==> src/rtl/pwm_capture_pkg.sv <==
// Shared types and constants for the PWM capture block and its duty divider.
package pwm_capture_pkg;

  typedef enum logic [1:0] {
    ST_IDLE = 2'd0,
    ST_HIGH = 2'd1,
    ST_LOW  = 2'd2
  } state_e;

  localparam int DUTY_W    = 8;
  localparam int DIV_ITERS = 9;
  localparam int DIV_IT_W  = 4;

endpackage

==> src/rtl/pwm_capture_if.sv <==
// PWM capture bus: enable and raw line in, measurement results out.
interface pwm_capture_if #(parameter int CW = 16);
  import pwm_capture_pkg::*;

  logic              ien;
  logic              ipwm;
  logic [CW-1:0]     ohigh;
  logic [CW-1:0]     operiod;
  logic [DUTY_W-1:0] oduty;
  logic              ovalid;
  logic              ostuck;
  logic              olevel;

  modport master (
    output ien, ipwm,
    input  ohigh, operiod, oduty, ovalid, ostuck, olevel
  );

  modport slave (
    input  ien, ipwm,
    output ohigh, operiod, oduty, ovalid, ostuck, olevel
  );

endinterface

==> src/rtl/pwm_duty_div.sv <==
// Sequential restoring divider: floor({high,8'b0}/period), 9 quotient bits, clamped to 8.
module pwm_duty_div
  import pwm_capture_pkg::*;
#(
  parameter int CW = 16
) (
  input  logic              iclk,
  input  logic              irst,
  input  logic              istart,
  input  logic              iabort,
  input  logic [CW-1:0]     ihigh,
  input  logic [CW-1:0]     iperiod,
  output logic              obusy,
  output logic              odone,
  output logic [DUTY_W-1:0] oquot
);

  logic                busy_q, busy_d;
  logic                done_q, done_d;
  logic [DIV_IT_W-1:0] it_q, it_d;
  logic [CW-1:0]       rem_q, rem_d;
  logic [CW-1:0]       dvs_q, dvs_d;
  logic [DUTY_W:0]     quo_q, quo_d;
  logic [DUTY_W-1:0]   quot_q, quot_d;
  logic [CW:0]         step;

  // One restoring step: shift in a bit, subtract the divisor if it fits.
  // Returns {quotient bit, new remainder}; the remainder always stays below dvs.
  function automatic logic [CW:0] div_step(input logic [CW-1:0] rem,
                                           input logic          bin,
                                           input logic [CW-1:0] dvs);
    logic [CW:0] trial;
    trial = {rem, bin};
    if (trial >= {1'b0, dvs}) div_step = {1'b1, trial[CW-1:0] - dvs};
    else                      div_step = {1'b0, trial[CW-1:0]};
  endfunction

  function automatic logic [DUTY_W-1:0] clamp_duty(input logic [DUTY_W:0] q);
    clamp_duty = q[DUTY_W] ? {DUTY_W{1'b1}} : q[DUTY_W-1:0];
  endfunction

  always_comb begin
    busy_d = busy_q;
    done_d = 1'b0;
    it_d   = it_q;
    rem_d  = rem_q;
    dvs_d  = dvs_q;
    quo_d  = quo_q;
    quot_d = quot_q;
    step   = '0;
    if (iabort) begin
      busy_d = 1'b0;
    end else if (istart) begin
      // high < period, so high>>1 is already below the divisor; the first
      // step brings down high[0] and the remaining eight bring down zeros.
      step   = div_step(ihigh >> 1, ihigh[0], iperiod);
      busy_d = 1'b1;
      it_d   = DIV_IT_W'(1);
      rem_d  = step[CW-1:0];
      dvs_d  = iperiod;
      quo_d  = {{DUTY_W{1'b0}}, step[CW]};
    end else if (busy_q) begin
      step  = div_step(rem_q, 1'b0, dvs_q);
      rem_d = step[CW-1:0];
      quo_d = {quo_q[DUTY_W-1:0], step[CW]};
      it_d  = it_q + DIV_IT_W'(1);
      if (it_q == DIV_IT_W'(DIV_ITERS - 1)) begin
        busy_d = 1'b0;
        done_d = 1'b1;
        quot_d = clamp_duty(quo_d);
      end
    end
  end

  always_ff @(posedge iclk) begin
    if (irst) begin
      busy_q <= 1'b0;
      done_q <= 1'b0;
      it_q   <= '0;
      rem_q  <= '0;
      dvs_q  <= '0;
      quo_q  <= '0;
      quot_q <= '0;
    end else begin
      busy_q <= busy_d;
      done_q <= done_d;
      it_q   <= it_d;
      rem_q  <= rem_d;
      dvs_q  <= dvs_d;
      quo_q  <= quo_d;
      quot_q <= quot_d;
    end
  end

  // The done cycle still counts as busy so a measurement landing then is dropped.
  assign obusy = busy_q | done_q;
  assign odone = done_q;
  assign oquot = quot_q;

endmodule

==> src/rtl/pwm_capture.sv <==
// PWM receiver: synchronizes one PWM line, measures high time and period,
// converts to an 8-bit duty level and flags a stuck line.
module pwm_capture
  import pwm_capture_pkg::*;
#(
  parameter int CW      = 16,
  parameter int TIMEOUT = 50000
) (
  input logic           iclk,
  input logic           irst,
  pwm_capture_if.slave  bus
);

  localparam logic [CW-1:0] TIMEOUT_C = CW'(TIMEOUT);
  localparam logic [CW-1:0] CNT_MAX   = {CW{1'b1}};

  logic              sync1_q, sync2_q, prev_q;
  logic              rise, fall, timeout_hit;
  state_e            state_q, state_d;
  logic [CW-1:0]     cnt_q, cnt_d;
  logic [CW-1:0]     hcap_q, hcap_d;
  logic [CW-1:0]     pend_h_q, pend_h_d;
  logic [CW-1:0]     pend_p_q, pend_p_d;
  logic [CW-1:0]     high_q, high_d;
  logic [CW-1:0]     period_q, period_d;
  logic [DUTY_W-1:0] duty_q, duty_d;
  logic              seen_q, seen_d;
  logic              valid_q, valid_d;
  logic              stuck_q, stuck_d;
  logic              div_start, div_abort, div_busy, div_done;
  logic [DUTY_W-1:0] div_quot;

  function automatic logic [CW-1:0] sat_inc(input logic [CW-1:0] v);
    sat_inc = (v == CNT_MAX) ? v : v + CW'(1);
  endfunction

  always_ff @(posedge iclk) begin
    if (irst) begin
      sync1_q <= 1'b0;
      sync2_q <= 1'b0;
      prev_q  <= 1'b0;
    end else begin
      sync1_q <= bus.ipwm;
      sync2_q <= sync1_q;
      prev_q  <= sync2_q;
    end
  end

  assign rise        = sync2_q & ~prev_q;
  assign fall        = ~sync2_q & prev_q;
  assign timeout_hit = ((state_q != ST_IDLE) || seen_q) && (cnt_q == TIMEOUT_C);

  always_comb begin
    state_d   = state_q;
    cnt_d     = cnt_q;
    hcap_d    = hcap_q;
    pend_h_d  = pend_h_q;
    pend_p_d  = pend_p_q;
    high_d    = high_q;
    period_d  = period_q;
    duty_d    = duty_q;
    seen_d    = seen_q;
    valid_d   = 1'b0;
    stuck_d   = stuck_q;
    div_start = 1'b0;
    div_abort = 1'b0;
    if (!bus.ien) begin
      state_d   = ST_IDLE;
      cnt_d     = '0;
      seen_d    = 1'b0;
      div_abort = 1'b1;
    end else begin
      if (div_done) begin
        high_d   = pend_h_q;
        period_d = pend_p_q;
        duty_d   = div_quot;
        valid_d  = 1'b1;
      end
      if (rise) begin
        state_d = ST_HIGH;
        cnt_d   = CW'(1);
        seen_d  = 1'b1;
        stuck_d = 1'b0;
        // Only a LOW->rise completes a period; a rise seen in HIGH is a
        // glitch and a rise from IDLE has no full period behind it.
        if (state_q == ST_LOW && !div_busy) begin
          div_start = 1'b1;
          pend_h_d  = hcap_q;
          pend_p_d  = cnt_q;
        end
      end else if (timeout_hit) begin
        state_d   = ST_IDLE;
        cnt_d     = '0;
        stuck_d   = 1'b1;
        high_d    = '0;
        period_d  = '0;
        duty_d    = sync2_q ? {DUTY_W{1'b1}} : '0;
        valid_d   = 1'b1;
        div_abort = 1'b1;
      end else begin
        if (state_q != ST_IDLE || seen_q) cnt_d = sat_inc(cnt_q);
        // The counter reads H on the falling-edge cycle of an H-cycle pulse.
        if (fall && state_q == ST_HIGH) begin
          hcap_d  = cnt_q;
          state_d = ST_LOW;
        end
      end
    end
  end

  always_ff @(posedge iclk) begin
    if (irst) begin
      state_q  <= ST_IDLE;
      cnt_q    <= '0;
      hcap_q   <= '0;
      pend_h_q <= '0;
      pend_p_q <= '0;
      high_q   <= '0;
      period_q <= '0;
      duty_q   <= '0;
      seen_q   <= 1'b0;
      valid_q  <= 1'b0;
      stuck_q  <= 1'b0;
    end else begin
      state_q  <= state_d;
      cnt_q    <= cnt_d;
      hcap_q   <= hcap_d;
      pend_h_q <= pend_h_d;
      pend_p_q <= pend_p_d;
      high_q   <= high_d;
      period_q <= period_d;
      duty_q   <= duty_d;
      seen_q   <= seen_d;
      valid_q  <= valid_d;
      stuck_q  <= stuck_d;
    end
  end

  pwm_duty_div #(.CW(CW)) u_div (
    .iclk    (iclk),
    .irst    (irst),
    .istart  (div_start),
    .iabort  (div_abort),
    .ihigh   (hcap_q),
    .iperiod (cnt_q),
    .obusy   (div_busy),
    .odone   (div_done),
    .oquot   (div_quot)
  );

  assign bus.ohigh   = high_q;
  assign bus.operiod = period_q;
  assign bus.oduty   = duty_q;
  assign bus.ovalid  = valid_q;
  assign bus.ostuck  = stuck_q;
  assign bus.olevel  = sync2_q;

endmodule

==> src/flat_wrapper.sv <==
// flat-port wrapper written by rule: the top's interface ports become plain ports
module pwm_capture_flat import pwm_capture_pkg::*;
#(
  parameter int CW      = 16,
  parameter int TIMEOUT = 50000
)
  (iclk, irst, bus_ien, bus_ipwm, bus_ohigh, bus_operiod, bus_oduty, bus_ovalid, bus_ostuck, bus_olevel);
  pwm_capture_if #(.CW(CW)) bus_i ();
  input logic iclk;
  input logic irst;
  input wire logic [$bits(bus_i.ien)-1:0] bus_ien;
  input wire logic [$bits(bus_i.ipwm)-1:0] bus_ipwm;
  output wire logic [$bits(bus_i.ohigh)-1:0] bus_ohigh;
  output wire logic [$bits(bus_i.operiod)-1:0] bus_operiod;
  output wire logic [$bits(bus_i.oduty)-1:0] bus_oduty;
  output wire logic [$bits(bus_i.ovalid)-1:0] bus_ovalid;
  output wire logic [$bits(bus_i.ostuck)-1:0] bus_ostuck;
  output wire logic [$bits(bus_i.olevel)-1:0] bus_olevel;
  assign bus_i.ien = bus_ien;
  assign bus_i.ipwm = bus_ipwm;
  assign bus_ohigh = bus_i.ohigh;
  assign bus_operiod = bus_i.operiod;
  assign bus_oduty = bus_i.oduty;
  assign bus_ovalid = bus_i.ovalid;
  assign bus_ostuck = bus_i.ostuck;
  assign bus_olevel = bus_i.olevel;
  pwm_capture #(.CW(CW), .TIMEOUT(TIMEOUT)) u_core (.iclk(iclk), .irst(irst), .bus(bus_i));
endmodule
==> config.mk <==
export PLATFORM = ihp-sg13g2
export DESIGN_NAME = pwm_capture_flat
export DESIGN_NICKNAME = d
export VERILOG_FILES = /design/src/rtl/pwm_capture_pkg.sv /design/src/rtl/pwm_capture_if.sv /design/src/rtl/pwm_duty_div.sv /design/src/rtl/pwm_capture.sv /design/src/flat_wrapper.sv
export SDC_FILE = /design/constraint.sdc
export NUM_CORES = 1
export LEC_CHECK = 0
export BUFFER_PORTS_ARGS = -buffer_cell sg13g2_buf_2
export CORE_MARGIN = 30
export CORE_UTILIZATION = 40
export DETAILED_ROUTE_END_ITERATION = 8
export PLACE_DENSITY = 0.62
export SETUP_SLACK_MARGIN = 0.05
export SLEW_MARGIN = 40
export SYNTH_ARGS = -nofsm -noshare
export SYNTH_HDL_FRONTEND = slang
export SYNTH_SLANG_ARGS = --single-unit
==> constraint.sdc <==
create_clock -name iclk -period 4.7 [get_ports iclk]
set_clock_uncertainty 0.1 [all_clocks]
set_input_delay 1.175 -clock iclk [delete_from_list [all_inputs] [get_ports iclk]]
set_output_delay 1.175 -clock iclk [all_outputs]
set_load 0.005 [all_outputs]
Yosys cells after proc, flatten, opt, wreduce, memory -nomap -nowiden
Cells that the tools add are included.

operators by class
  add/sub/neg operators = 4
  order comparisons = 2
  eq/ne operators = 6
  mux-type cells = 41
  bitwise operators = 12
  reductions and logical operators = 22

operators with widths
  kind                                                  count
  2-to-1 mux 16 bit                                     8
  2-to-1 mux 8 bit                                      7
  2-to-1 mux 17 bit                                     2
  equality test 16 bit (second input constant)          2
  subtractor 16 bit                                     2
  2-to-1 mux 1 bit                                      22
  >= comparator 17 x 16 -> 1 bit                        1
  adder 16 x 1 -> 16 bit (second input constant)        1
  >= comparator 16 bit                                  1
  AND reduction 2 bit                                   5
  inverter 1 bit                                        9
  2-to-1 mux 4 bit                                      2
  AND reduction 4 bit                                   2
  OR reduction 4 bit                                    2
  nonzero test 2 bit                                    3
  nonzero test 3 bit                                    2
  adder 4 x 1 -> 4 bit (second input constant)          1
  equality test 4 bit (second input constant)           1
  OR reduction 2 bit                                    2
  logical AND 1 bit                                     3
  != test 3 x 1 -> 1 bit (second input constant)        1
  AND reduction 3 bit                                   1
  AND 1 bit                                             2
  equality test 2 x 1 -> 1 bit (second input constant)  1
  other kinds (4)                                       4

word-level totals
  bits in registers = 166
  input port bits = 4
  output and inout bits = 43
  logic and storage cells = 110

Longest topological paths before layout
Gate-level depths: netlist of the first run.

  word-level depth = 8
  gate-level depth with buffers = 14
  depth with buffers taken out = 10

Cells and area by module
A second synthesis of the first run with hierarchy kept.

second synthesis, totals
  cell total of the unflattened synthesis = 1,158
  area, all modules = 17,604.7 µm²

by module, submodules not included
  module        instances  cells an instance  area an instance (µm²)  seq. area each (µm²)
  pwm_capture   1          528                9,284.3                 5,486.7
  pwm_duty_div  1          630                8,320.4                 2,645.4

Least setup slack after synthesis of the first run
OpenSTA, ideal clock, no wires.

  kind = input -> register
  from = in bus_ien
  to = reg u_core.u_div.it_q[2]
  setup time = 0.122 ns
  arrival = 2.087 ns
  data required time = 4.478 ns
  path slack = 2.391 ns
  stages = 8
  path through = buf_1 -> nor2b_1 -> and2_1 -> buf_8 -> buf_2 -> nand3_1 -> xor2_1 -> nor2_1

between the ends
  cells in the longest elaborated chain, start to end = 3
  elaborated cells between the ends (all ways) = 6

ends and longest elaborated chain
  what                                                                   RTL line            RTL
  from (decl)                                                            flat_wrapper.sv:11  input wire logic [$bits(bus_i.ien)-1:0] bus_ien;
  2-to-1 mux 1 bit                                                       pwm_capture.sv:67   if (!bus.ien) begin
  nonzero test 2 bit (no source line) or inverter 1 bit (tied branches)  n/a
  AND reduction 2 bit (no source line)                                   n/a
  to (signal assigned)                                                   pwm_duty_div.sv:87  it_q <= it_d;
  to (decl)                                                              pwm_duty_div.sv:20  logic [DIV_IT_W-1:0] it_q, it_d;

Parallel ways exist; a longest one is shown, timed or not.
A chain may end at the register's enable or synchronous reset.

Final worst setup path of the first run
  from = in bus_ien
  to = reg u_core.u_div.rem_q[3]

between the ends
  cells in the longest elaborated chain, start to end = 3
  elaborated cells between the ends (all ways) = 6

ends and longest elaborated chain
  what                                                                   RTL line            RTL
  2-to-1 mux 1 bit                                                       pwm_capture.sv:67
  nonzero test 2 bit (no source line) or inverter 1 bit (tied branches)  n/a
  AND reduction 2 bit (no source line)                                   n/a
  to (signal assigned)                                                   pwm_duty_div.sv:88  rem_q <= rem_d;
  to (decl)                                                              pwm_duty_div.sv:21  logic [CW-1:0] rem_q, rem_d;

Parallel ways exist; a longest one is shown, timed or not.

==> results of run 1 <==
==> flip-flops by register name, summed over array words and instances (netlist names), 16 cells and up <==
| register | count |
|---|---|
| u_core.bus.ohigh | 16 |
| u_core.bus.operiod | 16 |
| u_core.cnt_q | 16 |
| u_core.hcap_q | 16 |
| u_core.pend_h_q | 16 |
| u_core.u_div.dvs_q | 16 |
| u_core.u_div.rem_q | 16 |
==> final cells by class <==
type                            count  area, um2  share of cell area (%)
Clock buffer                       49       1500                    7.81
Clock inverter                     10       54.4                   0.283
Inverter                           43        234                    1.22
Multi-Input combinational cell    821       7950                    41.3
Sequential cell                   150       7350                    38.2
Tie cell                          150       1090                    5.65
Timing Repair Buffer              136       1070                    5.56
==> where the power goes <==
group | internal (uW) | switching [uW]
Clock | 1020 | 463
Combinational | 12.0 | 38.7
Sequential | 1730 | 0.916
Total | 2760 | 503
==> critical path, stage by stage <==
cell     delay [ns]
buf_2          0.10
nor2b_1        0.26
and2_1         0.19
buf_1          0.16
buf_1          0.20
buf_1          0.16
buf_1          0.16
buf_1          0.19
o21ai_1        0.08
a21o_1         0.11
a21oi_1        0.07
==> through the flow <==
stage	total power, uW	hold WS (ns)	setup WS [ns]
after floorplan	1780	0.146	2.39
after global placement	1800	0.153	1.70
after detailed placement	1800	0.154	1.62
after CTS	3270	0.161	1.99
after global routing	3340	0.166	1.84
final	3260	0.158	1.97
==> cells by family (layout without fill, tap and decap cells) <==
family	count (synthesis)	after routing
AOI/OAI and AO/OA	254	254
xor gates and xnor gates	59	59
buffers and inverters	157	238
DFF	150	150
muxes	7	7
other	1	150
and+or+nand+nor	501	501
==> layout by cell type (no fill, tap or decap), types with 39 or more instances in the layout <==
| master | instances |
|---|---|
| a21oi_1 | 101 |
| buf_1 | 90 |
| buf_2 | 46 |
| dfrbpq_1 | 150 |
| inv_1 | 53 |
| nand2_1 | 172 |
| nor2_1 | 93 |
| nor2b_1 | 43 |
| o21ai_1 | 62 |
| tiehi | 150 |
| xnor2_1 | 39 |
==> metal layers <==
layer   global-route usage (%)  vias to the layer above  wire [um]
Metal1                       -                     4248          -
Metal5                       0                        -          0
Metal3                    10.6                      112      15300
Metal2                    15.6                     3647      17600
Metal4                   0.105                        0        676
==> worst max path at each step <==
stage	to	startpoint	slack (ns)
global placement	u_core.u_div.rem_q[4]	bus_ien	1.70
global route	u_core.u_div.rem_q[3]	bus_ien	1.84
CTS	u_core.u_div.rem_q[3]	bus_ien	1.99
detailed placement	u_core.u_div.rem_q[3]	bus_ien	1.62
finish	u_core.u_div.rem_q[3]	bus_ien	1.97
floorplan	u_core.u_div.it_q[2]	bus_ien	2.39
==> impl_results.md, run 1 <==
* Crit path launch type: primary input
* Initial antenna violation count at 0
* Largest net degree at the start of global routing at 17
* Starting Density at approximately 40%
* Crit path arrival time at approximately 2.9 ns
* CTS tree: done
* Post-CTS setup buffers at 0
* Max-slew headroom at between 80 and 90%
* Share of layout cells above drive strength 1 at between 8 and 9%
* Skew-Pair Late Insertion Delay at approximately 0.38 ns
* Seq/Total Area, Yosys at a little over two fifths
* Vias in the first global route at between 8,000 and 9,000
* Final min period at around 2.7 ns
* Antenna-violating nets left at 0
* Leakage at roughly 1.5 uW
* Ranking of synthesized cells by area: dfrbpq_1, nand2_1, a21oi_1
* # Taps at 0
* CTS Buffer Depth at 3
* Synth warn at 1
* Failing checks: fanout limit
* Complex-gate fraction of the synthesized area at between 10% and 20%
* Critical Path RT at between 4 and 5 ns
* Nets at 1,355
* Synth Cell Area at approximately 17,000 um2
* Least-Margin Pin Slew at 0.337 ns
* Area growth syn-to-layout at 14.1%
* Post-DP HPWL at 26.1 mm
* Dpl cell area at ~18,000 um2
* Wirelength per Cell at around 25 um
* Finished Core Util at a little under half
* Clock Root Buffer: buf_8
* Simple-gate share of the synthesized area at between 20% and 30%
* RePlAce Congestion at about 0.48
* All-Layer GR Usage at under 10%
* Max-fanout violation count at 1
* Kind of critical path: in2reg
* Placed insts at 1,300
* Number of clock sinks at 150
* Largest family of logic cells by synthesized area: simple AND/OR/NAND/NOR gates
* Power per cell area at between 150 and 200 nW/um2
* Post-synthesis mux area share at 0.753%
* Core Rows at 54
* CTS resizes at 0
* R2R Setup Slk at between 2 and 2.5 ns
* Max VDD drop at around 5 mV
* Synth area leader: dfrbpq_1
* Max Freq at between 0.3 and 0.4 GHz
* Worst hold path depth at 1
* Worst r2r src: u_core.u_div.rem_q[3]
* Drt pass-1 iters at 4
* Crit. End Element: flip-flop
* Final slew viol count at 0
* IO Port Bufs at 46
* Die Wd at approximately 270 um
* Cells after Synth at 1,129
* Status: finished, violations left
* FILL cells at 2,540
* Via count at 8,007
* Hold_buf cts at 0
* Routed WL at ~34 mm
* Hold_sp: u_core.sync1_q
* RR Endpoint: u_core.u_div.rem_q[1]
* DR iter-0 viols at 395
* Setup TNS at 0 ns
* DRC at 0
* Final setup vio count at 0
* Final non-filler cell total at around 1,400
* Worst-path clk slew at 0.02 ns
* Count leader, synth: nand2_1
* CP Max Fanout at 8
* Count of cell types in the netlist at 40
* XOR/XNOR Fraction of Synth Area at 5.08%
* Vias per cell at 5.89
* Maxcap violations at 0
* Total gr overflow at 0
* Core area at ~42,000 um2
* Syn_area_per_cell at 14.9 um2
* RSZ-0062 raised after global routing: no
* Hold EP: u_core.bus.olevel
* # H-tree levels at 5
* First-pass GRT wire length at roughly 53 mm
* CTS buffer count at a little under 50
* Post-synth top cells: nand2_1, dfrbpq_1, a21oi_1
* Seq cells post-synth at 150
* Die height at around 270 um
* Final cycle utilization of the critical path at about three fifths
* Top Ports at 47
* Final Hold Fails at 0
* Die ar. at about 70,000 um2
* Antenna diode count at 0
* R2R cell count at 12
* Top-area cell type share of the netlist area at around 44%
* Finished Cell Area at just under 20,000 um2
* Type of the tightest min-delay check: reg2reg
* Most used DFF post-synth: dfrbpq_1
Note: power is estimated with default switching activity, not from simulation.
==> run 2, diff against run 1 <==
PLACE_DENSITY = 0.64   (was 0.62)
clock period = 2.37 ns   (was 4.7 ns; I/O delays follow)
==> impl_results.md, run 2 (synthesis results as in run 1) <==
* Antenna-violating nets left at 0 (unchanged)
* Vias in the first global route at 8,362 (+0.16%)
* Worst r2r src: u_core.hcap_q[6]
* RR Endpoint: u_core.u_div.rem_q[8]
* All-Layer GR Usage at 6.51% (+0.056 points)
* Number of clock sinks at 150 (unchanged)
* CP Max Fanout at 8 (unchanged)
* Final cycle utilization of the critical path at between 80% and 90%
* Die ar. at 70,400 um2 (unchanged)
* R2R cell count at 11 (-1)
* Wirelength per Cell at 24.6 um (-0.55%)
* Dpl cell area at 17,800 um2 (+0.83%)
* # Taps at 0 (unchanged)
* R2R Setup Slk at 0.25 ns (-1.88 ns)
* Via count at 8,188 (+2.3%)
* Core area at 41,800 um2 (unchanged)
* Max-fanout violation count at 1 (unchanged)
* Final setup vio count at 0 (unchanged)
* Vias per cell at 5.92 (+0.41%)
* Commonest non-fill, non-tap cell in the layout: nand2_1
* Routed WL at 34.1 mm (+1.3%)
* Nets at 1,380 (+1.8%)
* Final min period at roughly 2.1 ns
* Final Hold Fails at 0 (unchanged)
* Hold EP: u_core.bus.olevel
* IO Port Bufs at 46 (unchanged)
* DRC at 0 (unchanged)
* Least-Margin Pin Slew at 0.332 ns (-0.00493 ns)
* Final slew viol count at 0 (unchanged)
* Initial antenna violation count at 0 (unchanged)
* RSZ-0062 raised after global routing: yes
* # H-tree levels at 5 (unchanged)
* Clock Root Buffer: buf_8
* Die height at 265 um (unchanged)
* Hold_sp: u_core.sync1_q
* Crit path arrival time at 2.27 ns (-0.61 ns)
* Crit. End Element: flip-flop
* Largest net degree at the start of global routing at 17 (unchanged)
* Maxcap violations at 0 (unchanged)
* Area growth syn-to-layout at 15.7%
* Failing checks: fanout limit
* Crit path launch type: flip-flop
* Antenna diode count at 0 (unchanged)
* Share of layout cells above drive strength 1 at 9.47% (+1.3 points)
* Power per cell area at 331 nW/um2 (+95%)
* Die Wd at 265 um (unchanged)
* Max-slew headroom at 86.7% (+0.20 points)
* Drt pass-1 iters at 4 (unchanged)
* Tot Pwr at 6460 uW (+98%)
* DR iter-0 viols at 345 (-13%)
* Total gr overflow at 0 (unchanged)
* CTS tree: done
* CTS Buffer Depth at 3 (unchanged)
* Leakage at 1.47 uW (-1.5%)
* CTS buffer count at 49 (unchanged)
* Kind of critical path: reg2reg
* Starting Density at 40.3% (unchanged)
* Commonest cells after routing, fill and taps aside: nand2_1, tiehi, dfrbpq_1
* Worst hold path depth at 1 (unchanged)
* Critical Path RT at 2.52 ns (-2.32 ns)
* Finished Cell Area at 19,500 um2 (+1.4%)
* Top Ports at 47 (unchanged)
* Setup TNS at 0 ns (unchanged)
* Max VDD drop at 19.4 mV (+280%)
* Worst-path clk slew at 0.03 ns (about the same)
* Max Freq at approximately 0.47 GHz
* Skew-Pair Late Insertion Delay at 0.38 ns (about the same)
* RePlAce Congestion at 0.491 (+3.3%)
* Post-DP HPWL at 26.4 mm (+0.99%)
* Type of the tightest min-delay check: reg2reg
* Status: finished, violations left
* First-pass GRT wire length at 54.0 mm (+1.3%)
* Core Rows at 54 (unchanged)
run 2: cell count changes in the layout (fill, tap and decap cells not counted), sizes merged:
cell and change:
buf +25
run 2: worst max path at each step:
stage	startpoint	to	slack, ns
3_5_place_dp	u_core.u_div.dvs_q[1]	u_core.u_div.rem_q[10]	0.11
5_1_grt	u_core.u_div.dvs_q[4]	u_core.u_div.rem_q[10]	0.04
6_report	u_core.hcap_q[6]	u_core.u_div.rem_q[8]	0.25
3_3_place_gp	u_core.u_div.dvs_q[1]	u_core.u_div.rem_q[10]	0.09
2_1_floorplan	u_core.u_div.dvs_q[1]	u_core.u_div.rem_q[10]	0.42
4_1_cts	u_core.u_div.dvs_q[1]	u_core.u_div.rem_q[10]	0.08
run 2: area by class of cell:
cell class | count | area [um2]
Sequential cell | 150 | 7350
Inverter | 43 | 234
Multi-Input combinational cell | 821 | 7990
Fill cell | 2554 | 22300
Clock inverter | 10 | 54.4
Timing Repair Buffer | 161 | 1300
Clock buffer | 49 | 1500
Tie cell | 150 | 1090
run 2: power breakdown:
| part | switching (uW) | internal (uW) | total [uW] |
|---|---|---|---|
| Clock | 906 | 2010 | 2920 |
| Combinational | 76.8 | 25.1 | 102 |
| Sequential | 1.74 | 3430 | 3430 |
| Total | 985 | 5470 | 6460 |
run 2: critical path, stage by stage, from the launching register on:
cell      delay [ns]
dfrbpq_1        0.22
nor2b_1         0.19
o21ai_1         0.12
nor3_2          0.19
nand3_1         0.12
a21o_1          0.16
a221oi_1        0.27
buf_2           0.20
o21ai_1         0.09
xnor2_1         0.11
a221oi_1        0.16
nor2_1          0.05
run 2: routing by layer:
metal   share of wire [%]  track usage (%)  routed length (um)  up-vias
Metal1                  -                -                   -     4302
Metal2                 53             16.1               18200     3759
Metal3                 45             10.5               15200      127
Metal4                1.9           0.0186                 643        0
Metal5                  0                0                   0        -
run 2: stage by stage:
step / std cells / utilization, % / hold slack [ns] / worst slack [ns]
2_1_floorplan: 1278 / - / 0.146 / 0.425
3_3_place_gp: 1315 / 42.6 / 0.148 / 0.0899
3_5_place_dp: 1316 / 42.6 / 0.154 / 0.105
4_1_cts: 1375 / 46.4 / 0.162 / 0.0811
5_1_grt: 1384 / 46.7 / 0.165 / 0.0390
6_report: 1384 / 46.7 / 0.159 / 0.253
run 2: what timing repair did:
item                       4_1_cts  5_1_grt
setup endpoints to repair        0       27
gates resized for setup          0        8
setup buffers                    0        9
hold buffers                     0        0
hold endpoints to repair         0        0
==> run 3, diff against run 2 <==
CTS_BUF_LIST = sg13g2_buf_8   (was unset)
==> impl_results.md, run 3 (synthesis results as in run 1) <==
* Status: finished, violations left
* Failing checks: fanout limit
* Starting Density at 40.3% (unchanged)
* Critical Path RT at 2.43 ns (-0.09 ns)
* Vias per cell at 5.93 (+0.18%)
* Vias in the first global route at 8,368 (+0.072%)
* Final min period at 2.16 ns (+0.0394 ns)
* Drt pass-1 iters at 4 (unchanged)
* Largest net degree at the start of global routing at 17 (unchanged)
* Setup WS pre-CTS at 0.105 ns (unchanged)
* Die height at 265 um (unchanged)
* Leakage at 1.49 uW (+0.83%)
* Final WS setup at 0.214 ns (-0.0394 ns)
* Max-slew headroom at 86.7% (about the same)
* Area growth syn-to-layout at 13.4%
* Maxcap violations at 0 (unchanged)
* Max-fanout violation count at 1 (unchanged)
* All-Layer GR Usage at 6.48% (-0.023 points)
* Die Wd at 265 um (unchanged)
* Max VDD drop at 12.5 mV (-36%)
* Skew-Pair Late Insertion Delay at 0.31 ns (-0.07 ns)
* Crit path launch type: flip-flop
* Wirelength per Cell at 24.6 um (-0.21%)
* Commonest non-fill, non-tap cell in the layout: nand2_1
* Initial antenna violation count at 0 (unchanged)
* Routed WL at 33.9 mm (-0.50%)
* Worst-path clk slew at 0.03 ns (about the same)
* Crit. End Element: flip-flop
* FILL cells at 2,587 (+1.3%)
* Final setup vio count at 0 (unchanged)
* Share of layout cells above drive strength 1 at 9.28% (-0.19 points)
* RePlAce Congestion at 0.491 (unchanged)
* Most used cell, CP: a221oi_1
* Max Freq at 0.464 GHz (-1.8%)
* CTS buffer count at 49 (unchanged)
* Type of the tightest min-delay check: reg2reg
* Via count at 8,179 (-0.11%)
* Number of clock sinks at 150 (unchanged)
* Kind of critical path: reg2reg
* DRC at 0 (unchanged)
* First-pass GRT wire length at 53.9 mm (-0.24%)
* Least-Margin Pin Slew at 0.333 ns (+0.00101 ns)
* Core Rows at 54 (unchanged)
* Power per cell area at 307 nW/um2 (-7.1%)
* Crit path arrival time at 2.22 ns (-0.05 ns)
* Commonest cells after routing, fill and taps aside: nand2_1, dfrbpq_1, tiehi
* # Taps at 0 (unchanged)
* # H-tree levels at 5 (unchanged)
* Antenna-violating nets left at 0 (unchanged)
* Final cycle utilization of the critical path at 91.0% (+1.7 points)
* IO Port Bufs at 46 (unchanged)
* CP Max Fanout at 7 (-1)
* CTS tree: done
* Antenna diode count at 0 (unchanged)
* Final Hold Fails at 0 (unchanged)
* CP peak stage delay at 0.26 ns (about the same)
* Total gr overflow at 0 (unchanged)
* DR iter-0 viols at 350 (+1.4%)
* RSZ-0062 raised after global routing: no
* Final slew viol count at 0 (unchanged)
* Clock Root Buffer: buf_8
* Core area at 41,800 um2 (unchanged)
* Critical path's slowest cell: dfrbpq_1
* Post-DP HPWL at 26.4 mm (unchanged)
* Die ar. at 70,400 um2 (unchanged)
* Setup TNS at 0 ns (unchanged)
* Top Ports at 47 (unchanged)
* Nets at 1,376 (-0.29%)
* CTS Buffer Depth at 3 (unchanged)
* CP cell instances: nand2b_2, nand4_1, a221oi_1, buf_2, a21oi_2, o21ai_1, a221oi_1, nor3_2, mux2_1, xor2_1, a221oi_1
==> run 3: cell types whose count changed in the layout (fill, tap and decap cells not counted) <==
cell / previous run / this run
nor2b_2: 3 / 2
buf_2: 56 / 57
dfrbpq_2: 2 / 0
buf_16: 16 / 0
dfrbpq_1: 148 / 150
buf_8: 33 / 49
buf_1: 101 / 97
buf_4: 4 / 3
nor2b_1: 42 / 43
==> run 3: final timing paths <==
check / slack, ns / depth (start not counted) / from / to
worst max-delay path: 0.21 / 11 / u_core.u_div.dvs_q[1] / u_core.u_div.rem_q[10]
worst min-delay path: 0.16 / 1 / u_core.sync1_q / u_core.bus.olevel
worst max register to register: 0.21 / 11 / u_core.u_div.dvs_q[1] / u_core.u_div.rem_q[10]
worst min register to register: 0.16 / 1 / u_core.sync1_q / u_core.bus.olevel
==> run 3: final cells by class <==
type                       count  area (um2)  area share, %
multi-input combinational    821        7980           41.7
clock inverter                10        54.4          0.285
timing repair buffer         157        1260           6.61
sequential                   150        7350           38.4
inverter                      43         234           1.22
clock buffer                  49        1160           6.04
tie                          150        1090           5.69
==> run 3: where the power goes <==
group | total [uW] | internal (uW) | switching, uW
combinational | 102 | 24.8 | 77.0
sequential | 3430 | 3430 | 1.74
clock | 2340 | 1520 | 817
==> run 3: per-stage QoR <==
| step | util [%] | power, uW | cells | hold slack [ns] | area, um2 |
|---|---|---|---|---|---|
| global placement | 42.6 | 3560 | 1315 | 0.148 | 17800 |
| floorplan | - | 3540 | 1278 | 0.146 | 18000 |
| global route | 45.7 | 6040 | 1380 | 0.165 | 19100 |
| detailed placement | 42.6 | 3560 | 1316 | 0.154 | 17800 |
| CTS | 45.5 | 5910 | 1375 | 0.162 | 19100 |
| finish | 45.7 | 5880 | 1380 | 0.159 | 19100 |
==> run 3: per-layer routing <==
metal	vias to the layer above	routed length (um)	global-route usage [%]
Metal4	2	630	0.0186
Metal5	-	45	0
Metal2	3753	18000	16.0
Metal3	128	15200	10.4
Metal1	4296	-	-
==> run 3: worst max-delay path: cells and delay by family, from the launching register on <==
family                 cells  cell delay [ns]
AO/OA/AOI/OAI              5             0.80
XOR/XNOR                   1             0.10
buffers and inverters      1             0.12
flip-flops                 1             0.26
multiplexers               1             0.18
AND/OR/NAND/NOR            3             0.43
==> run 3: what timing repair did <==
| action | in CTS | in global routing |
|---|---|---|
| hold buffers | 0 | 0 |
| gates resized for setup | 0 | 4 |
| setup buffers | 0 | 5 |
| setup endpoints to repair | 0 | 26 |
